File: config.mk
export PLATFORM = ihp-sg13g2
export DESIGN_NAME = serial_sub
export DESIGN_NICKNAME = d
export VERILOG_FILES = /design/src/rtl/serial_sub_pkg.sv /design/src/rtl/serial_sub_fs_bit.sv /design/src/rtl/serial_sub.sv
export SDC_FILE = /design/constraint.sdc
export NUM_CORES = 1
export LEC_CHECK = 0
export ABC_AREA = 1
export BUFFER_PORTS_ARGS = -buffer_cell sg13g2_buf_2
export CAP_MARGIN = 10
export CELL_PAD_IN_SITES_DETAIL_PLACEMENT = 0
export CELL_PAD_IN_SITES_GLOBAL_PLACEMENT = 2
export CORE_MARGIN = 24
export CORE_UTILIZATION = 38
export CTS_BUF_LIST = sg13g2_buf_8
export DETAILED_ROUTE_END_ITERATION = 10
export PLACE_DENSITY = 0.94
export SYNTH_ARGS = -nofsm -noshare
export SYNTH_HDL_FRONTEND = slang
export SYNTH_SLANG_ARGS = --single-unit
File: constraint.sdc
create_clock -name clk -period 1.22 [get_ports clk]
set_input_delay 0.122 -clock clk [delete_from_list [all_inputs] [get_ports clk]]
set_output_delay 0.122 -clock clk [all_outputs]
set_load 0.03 [all_outputs]
File: src/rtl/serial_sub_pkg.sv
// Shared definitions for the serial subtractor: controller state encoding and default width.
package serial_sub_pkg;

  localparam int unsigned DEFAULT_WIDTH = 8;

  typedef enum logic [1:0] {
    S_IDLE  = 2'd0,
    S_SHIFT = 2'd1,
    S_DONE  = 2'd2
  } state_t;

endpackage

File: src/rtl/serial_sub_fs_bit.sv
// Combinational one-bit full subtractor: d = a - b - bin, bout = borrow out.
module fs_bit (
  input  logic a,
  input  logic b,
  input  logic bin,
  output logic d,
  output logic bout
);

  assign d    = a ^ b ^ bin;
  assign bout = (~a & b) | (~(a ^ b) & bin);

endmodule

File: src/rtl/serial_sub.sv
// Bit-serial subtractor, LSB first, one bit per clock, behind a start/done handshake.
module serial_sub
  import serial_sub_pkg::*;
#(
  parameter int unsigned WIDTH = DEFAULT_WIDTH
) (
  input  logic             clk,
  input  logic             rst,
  input  logic             start,
  input  logic [WIDTH-1:0] a_in,
  input  logic [WIDTH-1:0] b_in,
  output logic             busy,
  output logic             done,
  output logic [WIDTH-1:0] diff,
  output logic             bout,
  output logic             ovf
);

  localparam int unsigned CW = (WIDTH > 1) ? $clog2(WIDTH) : 1;
  localparam logic [CW-1:0] LAST = CW'(WIDTH - 1);

  state_t           state;
  logic [WIDTH-1:0] a_sr;
  logic [WIDTH-1:0] b_sr;
  logic [WIDTH-1:0] res;
  logic [WIDTH-1:0] res_next;
  logic             borrow;
  logic             borrow_next;
  logic             d;
  logic [CW-1:0]    cnt;
  logic             a_msb;
  logic             b_msb;

  fs_bit u_fs (
    .a    (a_sr[0]),
    .b    (b_sr[0]),
    .bin  (borrow),
    .d    (d),
    .bout (borrow_next)
  );

  assign res_next = {d, res[WIDTH-1:1]};

  // Operand sign bits are kept apart because a_sr/b_sr are consumed by the shift.
  always_ff @(posedge clk or posedge rst) begin
    if (rst) begin
      state  <= S_IDLE;
      a_sr   <= '0;
      b_sr   <= '0;
      res    <= '0;
      borrow <= 1'b0;
      cnt    <= '0;
      a_msb  <= 1'b0;
      b_msb  <= 1'b0;
      busy   <= 1'b0;
      done   <= 1'b0;
      diff   <= '0;
      bout   <= 1'b0;
      ovf    <= 1'b0;
    end else begin
      case (state)
        S_IDLE: begin
          done <= 1'b0;
          if (start) begin
            a_sr   <= a_in;
            b_sr   <= b_in;
            a_msb  <= a_in[WIDTH-1];
            b_msb  <= b_in[WIDTH-1];
            res    <= '0;
            borrow <= 1'b0;
            cnt    <= '0;
            busy   <= 1'b1;
            state  <= S_SHIFT;
          end
        end
        S_SHIFT: begin
          a_sr   <= a_sr >> 1;
          b_sr   <= b_sr >> 1;
          res    <= res_next;
          borrow <= borrow_next;
          cnt    <= cnt + 1'b1;
          if (cnt == LAST) begin
            diff  <= res_next;
            bout  <= borrow_next;
            ovf   <= (a_msb ^ b_msb) & (a_msb ^ d);
            done  <= 1'b1;
            state <= S_DONE;
          end
        end
        S_DONE: begin
          done  <= 1'b0;
          busy  <= 1'b0;
          state <= S_IDLE;
        end
        default: begin
          done  <= 1'b0;
          busy  <= 1'b0;
          state <= S_IDLE;
        end
      endcase
    end
  end

endmodule

==> flow_summary_export.csv, run 1 <==
group,metric,value,unit
synthesis,avgSynthCellArea,17.1,sq um
route,detail_route.vias_per_cell,5.71,
critical_path,critical_path_start_type,"flop",
grt,gr-usage-metal3,6.87,%
place,numPortBuffers,30,
sta,timing.final.setup_violations,0,
finish,area_growth_syn_to_layout,18.3,%
sta,relSlewSlack,89.7,%
sta,min_period_over_period,84.8,%
sta,final.setup_skew,0.00388,ns
sta,fin_tns_setup,0,ns
synthesis,postSynthCellCount,195,
power_and_ir_drop,power.density,1300,nW/um^2
route,ant_nets,0,
finish,number_of_fill_cells,521,
sta,fmax,967,MHz
critical_path,reg_to_reg_endpoint,"a_msb",
synthesis,number_of_nets_in_the_synthesized_netlist,214,
cts,clock_tree_from_tritoncts,"done",
sta,rsz0062_at_grt,"false",
grt,overall_global_routing_resource_usage,4.29,%
critical_path,worst_reg2reg_setup_slack,0.19,ns
floorplan,floorplan.die.width,142,microns
worst_hold_path,type_of_the_tightest_min_delay_check,"input port to flop",
grt,grt_start_max_net_pins,9,
synthesis,yosys-top-cells-area,"dfrbpq_1 63%, nand2_1 9.8%, o21ai_1 9.5%, inv_1 5.2%, a22oi_1 4.6%",
critical_path,path_max_fanout,7,
grt,grt_remaining_overflow,0,
cts,cts_made_buffers,9,
critical_path,worst_r2r_path_depth,6,
sta,timing_hold_violations_final,0,
critical_path,worst_ep_arrival_time,1.07,ns
worst_hold_path,holdPathStages,3,
finish,final_layout_size_suffix_gt1_share,18.6,%
floorplan,core_area,8490,sq um
run_status,run_status,"finished, final reports clean",
power_and_ir_drop,vdd_drop_max,9690,uV
route,route.detailed.wl_per_inst,22.9,microns
route,wl,5780,microns
synthesis,synth-seq-cells,43,
grt,gr-max-usage-layer,"Metal2",
job,cap_viol_max_count,0,
synthesis,synth_cell_types,17,
power_and_ir_drop,power.leakage,302,nW
sta,timing.final.crit_period,1.03,ns
cts,clock_sink_count,43,
synthesis,yosysWarningCount,1,
synthesis,synth.largest_area_cell,"dfrbpq_1",
cts,cts.clk_slew.worst_paths,0.03,ns
finish,total_number_of_nets_in_the_final_design,269,
place,placement.cell_area,3710,sq um
critical_path,cp_data_required_time,1.26,ns
floorplan,well_tap_cells,0,
grt,global_route_wire_length_before_repair,9530,microns
finish,register_area,2110,sq um
floorplan,num_ports,31,
finish,commonest_cells_after_routing_fill_and_taps_aside,"45 x nand2_1, 43 x dfrbpq_1, 37 x inv_1",
sta,worst-slew-pin-transition,0.258,ns
route,drcViolationCount,0,
place,half_perimeter_wire_length_after_detailed_placement,4510,microns
floorplan,effective_utilization_at_floorplan,39.3,%
critical_path,r2r-start,"state[1]",
cts,cts_root_buf,"buf_8",
route,num_vias,1444,
cts,holdBufCountCts,0,
finish,finalInstanceArea,3940,sq um
cts,maximum_level_of_the_cts_h_tree,3,
grt,antenna_found_initial,0,
cts,insertion_delay,0.17,ns
critical_path,critical_path.endpoint_type,"flop",
critical_path,criticalPathCategory,"flop to flop",
cts,cts_setup_buffers,0,
floorplan,die_height,142,microns
finish,layout.cells.most_common,"nand2_1",
sta,hold_ws,0.137,ns
finish,multiInputGateArea,974,sq um
worst_hold_path,min_from,"b_in[7]",
grt,via_count_of_the_first_global_routing_pass,1558,
place,gp_congestion,0.499,
synthesis,synth_area,3330,sq um
sta,drv_fanout,0,
floorplan,std_cell_rows,24,
worst_hold_path,timing.hold.worst_endpoint,"b_sr[7]",
route,detail_route.iter0.violations,64,
grt,globalRoutemetal2Util,10.7,%
route,dr.pass1.iters,4,
cts,post_cts_resized,0,
synthesis,yosysTopAreaCellShare,63.2,%
sta,finalMaxSlewViolations,0,
synthesis,synth_sequential_area_ratio,63.2,%
finish,antenna_diode_instance_count,0,
floorplan,die_area,20100,sq um
grt,groute.layer.metal4.usage,0,%
cts,clk_path_buf_depth,2,
-- worst max path at each step --
stage | from | to | slack [ns] | depth (start not counted)
6_report | state[1] | a_msb | 0.19 | 6
5_1_grt | state[1] | a_msb | 0.03 | 6
4_1_cts | state[1] | a_msb | 0.16 | 6
3_5_place_dp | state[1] | a_msb | 0.18 | 6
3_3_place_gp | state[1] | b_sr[7] | 0.19 | 6
2_1_floorplan | rst | a_msb | 0.14 | 1
-- report_power, final --
group / internal [W] / switching, W
Combinational: 0.000468 / 0.000835
Sequential: 0.00274 / 0.000180
Clock: 0.000554 / 0.000365
-- layout make-up --
type | instances | area share (%)
multi-input combinational | 111 | 24.7
inverter | 34 | 4.88
clock buffer | 9 | 5.38
clock inverter | 5 | 0.690
sequential | 43 | 53.4
timing repair buffer | 51 | 10.9
-- Yosys cell counts, drive strengths merged --
master  instances
a21o            2
a21oi           4
a22oi          14
buf             7
dfrbpq         43
inv            34
mux2            2
nand2          45
nand3           3
nor2            5
nor3            1
o21ai          35
-- registers in the layout, indices dropped and copies added, names as in the netlist --
name and cells:
state 2, diff 8, done 1, borrow 1, ovf 1, res 7, b_msb 1, b_sr 8
busy 1, cnt 3, a_sr 8, a_msb 1, bout 1
-- per-stage QoR --
step / utilization [%] / power [W] / cells / setup slack (ns)
final: 46.5 / 0.00514 / 253 / 0.186
after global routing: 46.5 / 0.00547 / 253 / 0.0255
after CTS: 46.5 / 0.00518 / 253 / 0.164
after detailed placement: 43.6 / 0.00426 / 239 / 0.177
after global placement: 43.6 / 0.00423 / 239 / 0.186
after floorplan: - / 0.00381 / 195 / 0.140
-- worst max-delay path, cell delays in order (launching register included) --
cell and delay [ns]:
dfrbpq_1 0.19, inv_1 0.05, nand2_1 0.08, buf_1 0.14, nor2_1 0.24, nand2_1 0.14, o21ai_1 0.06
-- cells by family after synthesis --
logic type | Yosys count | share of synthesized area [%]
AO/OA/AOI/OAI | 55 | 15.9
AND/OR/NAND/NOR | 54 | 12.2
flip-flops | 43 | 63.2
buffers and inverters | 41 | 7.57
multiplexers | 2 | 1.09
-- per-layer routing --
metal   part of all wire (%)  routed length (microns)
Metal5                     0                        0
Metal4                  0.47                       27
Metal3                    45                     2620
Metal2                    54                     3140
(Power assumes the default switching activity.)
==> run 2, diff against run 1 <==
--- a/config.mk
+++ b/config.mk
@@ -11,10 +11,10 @@
 export CELL_PAD_IN_SITES_DETAIL_PLACEMENT = 0
 export CELL_PAD_IN_SITES_GLOBAL_PLACEMENT = 2
 export CORE_MARGIN = 24
-export CORE_UTILIZATION = 38
+export CORE_UTILIZATION = 34
 export CTS_BUF_LIST = sg13g2_buf_8
 export DETAILED_ROUTE_END_ITERATION = 10
-export PLACE_DENSITY = 0.94
+export PLACE_DENSITY = 0.9
 export SYNTH_ARGS = -nofsm -noshare
 export SYNTH_HDL_FRONTEND = slang
 export SYNTH_SLANG_ARGS = --single-unit
==> constraint.sdc (replaced) <==
create_clock -name clk -period 0.9 [get_ports clk]
set_input_delay 0.09 -clock clk [delete_from_list [all_inputs] [get_ports clk]]
set_output_delay 0.09 -clock clk [all_outputs]
set_load 0.03 [all_outputs]
==> flow_summary_export.csv, run 2 (same netlist as run 1, synthesis figures left out) <==
group,metric,value,unit
sta,timing.final.crit_period,0.836,ns
floorplan,core_area,9340,sq um
finish,final_layout_size_suffix_gt1_share,25.5,%
finish,area_growth_syn_to_layout,24.6,%
grt,grt_start_max_net_pins,9,
grt,global_route_wire_length_before_repair,9510,microns
critical_path,worst_reg2reg_setup_slack,0.06,ns
floorplan,die_height,147,microns
critical_path,worst_r2r_path_depth,6,
route,num_vias,1454,
sta,drv_fanout,0,
place,numPortBuffers,30,
critical_path,r2r-start,"state[0]",
critical_path,critical-path-top-cell-by-count,"nor2_2",
critical_path,worst_ep_arrival_time,0.89,ns
critical_path,criticalPathCategory,"flop to flop",
finish,largestRegisters,"a_sr x8, b_sr x8, diff x8",
power_and_ir_drop,vdd_drop_max,11000,uV
cts,maximum_level_of_the_cts_h_tree,3,
critical_path,reg_to_reg_endpoint,"diff[7]",
sta,worst-slew-pin-transition,0.214,ns
floorplan,die_area,21600,sq um
power_and_ir_drop,power,0.00720,W
sta,fmax,1200,MHz
floorplan,effective_utilization_at_floorplan,35.7,%
critical_path,critical-path-slowest-cell,"dfrbpq_2",
cts,cts.clk_slew.worst_paths,0.03,ns
grt,antenna_found_initial,0,
route,dr.pass1.iters,4,
sta,timing_hold_violations_final,0,
worst_hold_path,min_from,"a_in[7]",
power_and_ir_drop,power.leakage,347,nW
sta,hold_ws,0.104,ns
floorplan,floorplan.die.width,147,microns
route,wl,6010,microns
route,ant_nets,0,
cts,clock_sink_count,43,
finish,antenna_diode_instance_count,0,
route,route.detailed.wl_per_inst,22.5,microns
sta,relSlewSlack,91.5,%
floorplan,well_tap_cells,0,
critical_path,critPathTopFamily,"flip-flops",
sta,min_period_over_period,92.9,%
route,detail_route.vias_per_cell,5.45,
critical_path,path_max_fanout,4,
critical_path,worstPathCellList,"inv_2, nor2_2, inv_4, nor2_2, buf_2, mux2_1",
sta,timing.final.setup_violations,0,
floorplan,std_cell_rows,25,
cts,clk_path_buf_depth,2,
critical_path,critical_path.endpoint_type,"flop",
cts,clock_tree_from_tritoncts,"done",
grt,via_count_of_the_first_global_routing_pass,1585,
job,cap_viol_max_count,0,
critical_path,critical_path_start_type,"flop",
worst_hold_path,timing.hold.worst_endpoint,"a_msb",
worst_hold_path,type_of_the_tightest_min_delay_check,"input port to flop",
route,detail_route.iter0.violations,83,
run_status,run_status,"finished, final reports clean",
sta,finalMaxSlewViolations,0,
finish,commonest_cells_after_routing_fill_and_taps_aside,"41 x nand2_1, 41 x dfrbpq_1, 40 x buf_2",
floorplan,num_ports,31,
place,half_perimeter_wire_length_after_detailed_placement,4600,microns
sta,final.setup_skew,0.00318,ns
critical_path,worst_path_max_stage_delay,0.19,ns
place,gp_congestion,0.480,
grt,grt_remaining_overflow,0,
route,drcViolationCount,0,
sta,rsz0062_at_grt,"true",
grt,overall_global_routing_resource_usage,3.99,%
sta,fin_tns_setup,0,ns
worst_hold_path,holdPathStages,3,
power_and_ir_drop,power.density,1740,nW/um^2
cts,cts_root_buf,"buf_8",
critical_path,worstPathBufferInverterCount,3,
critical_path,cp_data_required_time,0.95,ns
cts,cts_made_buffers,9,
finish,total_number_of_nets_in_the_final_design,283,
cts,insertion_delay,0.17,ns
-- run 2: what timing repair did --
| action | 4_1_cts | 5_1_grt |
|---|---|---|
| gates resized for setup | 2 | 17 |
| endpoints found under the hold margin | 0 | 0 |
| endpoints found under the setup margin | 13 | 31 |
| setup buffers | 0 | 3 |
| pin swaps | 0 | 4 |
| hold buffers | 0 | 0 |
-- run 2: power breakdown --
part	switching (W)	internal, W
Sequential	0.000236	0.00372
Clock	0.000492	0.000751
Combinational	0.00119	0.000812
Total	0.00192	0.00529
-- run 2: layout make-up --
| cell class | count | area (sq um) |
|---|---|---|
| sequential | 43 | 2110 |
| clock inverter | 5 | 27.2 |
| inverter | 34 | 198 |
| fill | 571 | 5190 |
| clock buffer | 9 | 212 |
| timing repair buffer | 65 | 615 |
| multi-input combinational | 111 | 989 |
-- run 2: worst register-to-register path: cells and delay by family (launching register included) --
family / cells / stage delay (ns)
buffers and inverters: 3 / 0.19
multiplexers: 1 / 0.15
flip-flops: 1 / 0.19
AND/OR/NAND/NOR: 2 / 0.19
-- run 2: per-layer routing --
layer	GRT usage [%]	vias up	wire length, microns
Metal1	-	809	-
Metal2	9.88	639	3380
Metal4	0	0	21
Metal3	6.45	6	2610
Metal5	0	-	0
-- run 2: worst max-delay path by stage --
| stage | startpoint | to | slack [ns] | depth (start not counted) |
|---|---|---|---|---|
| 3_3_place_gp | state[0] | b_sr[1] | 0.008 | 6 |
| 5_1_grt | cnt[0] | diff[4] | -0.02 | 7 |
| 4_1_cts | state[0] | diff[7] | 0.02 | 6 |
| 6_report | state[0] | diff[7] | 0.06 | 6 |
| 3_5_place_dp | state[0] | b_sr[6] | -0.03 | 6 |
| 2_1_floorplan | state[0] | diff[1] | 0.02 | 8 |
-- run 2: metrics by stage --
| step | instance area (sq um) | util, % | setup WS [ns] | instances |
|---|---|---|---|---|
| floorplan | 3330 | - | 0.0222 | 195 |
| global placement | 3830 | 41.0 | 0.00784 | 250 |
| detailed placement | 3830 | 41.0 | -0.0313 | 250 |
| CTS | 4070 | 43.6 | 0.0202 | 264 |
| global route | 4150 | 44.4 | -0.0168 | 267 |
| finish | 4150 | 44.4 | 0.0641 | 267 |
==> run 3, diff against run 2 <==
--- a/config.mk
+++ b/config.mk
@@ -6,15 +6,17 @@
 export NUM_CORES = 1
 export LEC_CHECK = 0
 export ABC_AREA = 1
-export BUFFER_PORTS_ARGS = -buffer_cell sg13g2_buf_2
 export CAP_MARGIN = 10
 export CELL_PAD_IN_SITES_DETAIL_PLACEMENT = 0
 export CELL_PAD_IN_SITES_GLOBAL_PLACEMENT = 2
 export CORE_MARGIN = 24
-export CORE_UTILIZATION = 34
+export CORE_UTILIZATION = 37
 export CTS_BUF_LIST = sg13g2_buf_8
+export CTS_CLUSTER_DIAMETER = 50
 export DETAILED_ROUTE_END_ITERATION = 10
-export PLACE_DENSITY = 0.9
+export DONT_BUFFER_PORTS = 1
+export PLACE_DENSITY = 0.89
+export SKIP_CTS_REPAIR_TIMING = 1
 export SYNTH_ARGS = -nofsm -noshare
 export SYNTH_HDL_FRONTEND = slang
 export SYNTH_SLANG_ARGS = --single-unit
==> flow_summary_export.csv, run 3 (same netlist as run 1, synthesis figures left out) <==
group,metric,value,unit
finish,finalInstanceArea,3890,sq um
critical_path,worst_path_max_stage_delay,0.18,ns
sta,fin_tns_setup,0,ns
place,numPortBuffers,0,
grt,global_route_wire_length_before_repair,9150,microns
floorplan,effective_utilization_at_floorplan,38.9,%
floorplan,well_tap_cells,0,
route,detail_route.vias_per_cell,5.73,
critical_path,critical_path_start_type,"flop",
route,route.detailed.wl_per_inst,24.4,microns
place,post-place-ws,-0.00773,ns
sta,drv_fanout,0,
route,dr.pass1.iters,4,
sta,timing.final.setup_violations,0,
critical_path,critical-path-slowest-cell,"dfrbpq_1",
route,detail_route.wirelength.metal2,3110,microns
grt,grt_start_max_net_pins,9,
floorplan,floorplan.die.width,143,microns
cts,clock_sink_count,43,
sta,timing_hold_violations_final,0,
power_and_ir_drop,power.leakage,313,nW
cts,cts_root_buf,"buf_8",
job,cap_viol_max_count,0,
cts,clock_tree_from_tritoncts,"done",
finish,commonest_cells_after_routing_fill_and_taps_aside,"43 x nand2_1, 43 x dfrbpq_1, 35 x inv_1, 35 x o21ai_1",
grt,overall_global_routing_resource_usage,4.15,%
route,wl_metal3,2480,microns
finish,total_number_of_nets_in_the_final_design,249,
route,detail_route.iter0.violations,68,
finish,area_growth_syn_to_layout,16.7,%
power_and_ir_drop,power,0.00705,W
critical_path,worstPathCellList,"inv_1, nor2_2, inv_4, nand2_1, buf_4, a21oi_1, nor3_1",
finish,final_cell_count_no_fill,233,
power_and_ir_drop,vdd_drop_max,18400,uV
sta,fmax,1210,MHz
floorplan,std_cell_rows,24,
cts,cts_made_buffers,9,
run_status,run_status,"finished, final reports clean",
cts,clk_path_buf_depth,2,
route,num_vias,1336,
place,half_perimeter_wire_length_after_detailed_placement,4410,microns
floorplan,core_area,8580,sq um
finish,final_layout_size_suffix_gt1_share,14.6,%
power_and_ir_drop,power.density,1810,nW/um^2
cts,cts.clk_slew.worst_paths,0.03,ns
sta,worst-slew-pin-transition,0.213,ns
critical_path,criticalPathCategory,"flop to flop",
sta,final.setup_skew,0.00154,ns
critical_path,path_max_fanout,7,
route,ant_nets,0,
critical_path,critical_path.endpoint_type,"flop",
route,drcViolationCount,0,
floorplan,die_height,143,microns
route,wl,5680,microns
grt,antenna_found_initial,0,
critical_path,cp_data_required_time,0.94,ns
sta,timing.final.crit_period,0.826,ns
sta,rsz0062_at_grt,"true",
place,gp_congestion,0.476,
place,placement.cell_area,3590,sq um
sta,finalMaxSlewViolations,0,
grt,grt_remaining_overflow,0,
critical_path,worst_ep_arrival_time,0.86,ns
cts,maximum_level_of_the_cts_h_tree,3,
floorplan,num_ports,31,
route,routed-wl-metal4,88,microns
worst_hold_path,type_of_the_tightest_min_delay_check,"input port to flop",
finish,largestRegisters,"a_sr x8, b_sr x8, diff x8",
grt,via_count_of_the_first_global_routing_pass,1506,
sta,fin_ws,0.0738,ns
floorplan,die_area,20400,sq um
sta,relSlewSlack,91.5,%
cts,insertion_delay,0.17,ns
place,placed_cells,216,
sta,min_period_over_period,91.8,%
finish,antenna_diode_instance_count,0,
-- run 3: cell count changes in the layout (fill, tap and decap cells not counted), sizes merged --
cell | before | now
buf | 74 | 40
-- run 3: stage by stage --
stage / hold WS [ns] / util (%)
floorplan: 0.203 / -
global placement: 0.210 / 41.8
detailed placement: 0.212 / 41.8
CTS: 0.0335 / 44.6
global route: 0.0301 / 45.3
finish: 0.0411 / 45.3
-- run 3: area by class of cell --
type                            instances  area (sq um)
Timing Repair Buffer                   31           367
Clock buffer                            9           212
Multi-Input combinational cell        111           982
Clock inverter                          5          27.2
Sequential cell                        43          2110
Fill cell                             521          4690
Inverter                               34           196
-- run 3: final timing paths --
check | startpoint | slack (ns) | endpoint | cells past startpoint
max | state[0] | 0.07 | cnt[2] | 7
min | a_in[7] | 0.04 | a_msb | 2
max reg2reg | state[0] | 0.07 | cnt[2] | 7
min reg2reg | res[3] | 0.29 | res[2] | 2
max in group asynchronous | rst | 0.48 | b_sr[6] | 3
min in group asynchronous | rst | 0.13 | diff[6] | 1
-- run 3: worst max-delay path: cells and delay by family, from the launching register on --
| kind | cells | cell delay (ns) |
|---|---|---|
| simple gates | 3 | 0.22 |
| compound gates | 1 | 0.07 |
| flops | 1 | 0.18 |
| buf+inv | 3 | 0.22 |
-- run 3: metal layers --
layer	track usage (%)	up-vias	part of all wire, %
Metal1	-	742	-
Metal2	10.7	590	55
Metal4	0	0	1.6
Metal3	6.40	4	44
Metal5	0	-	0
-- run 3: where the power goes --
group / switching (W) / total, W / internal (W)
sequential: 0.000432 / 0.00415 / 0.00372
combinational: 0.000941 / 0.00166 / 0.000722
clock: 0.000482 / 0.00123 / 0.000751
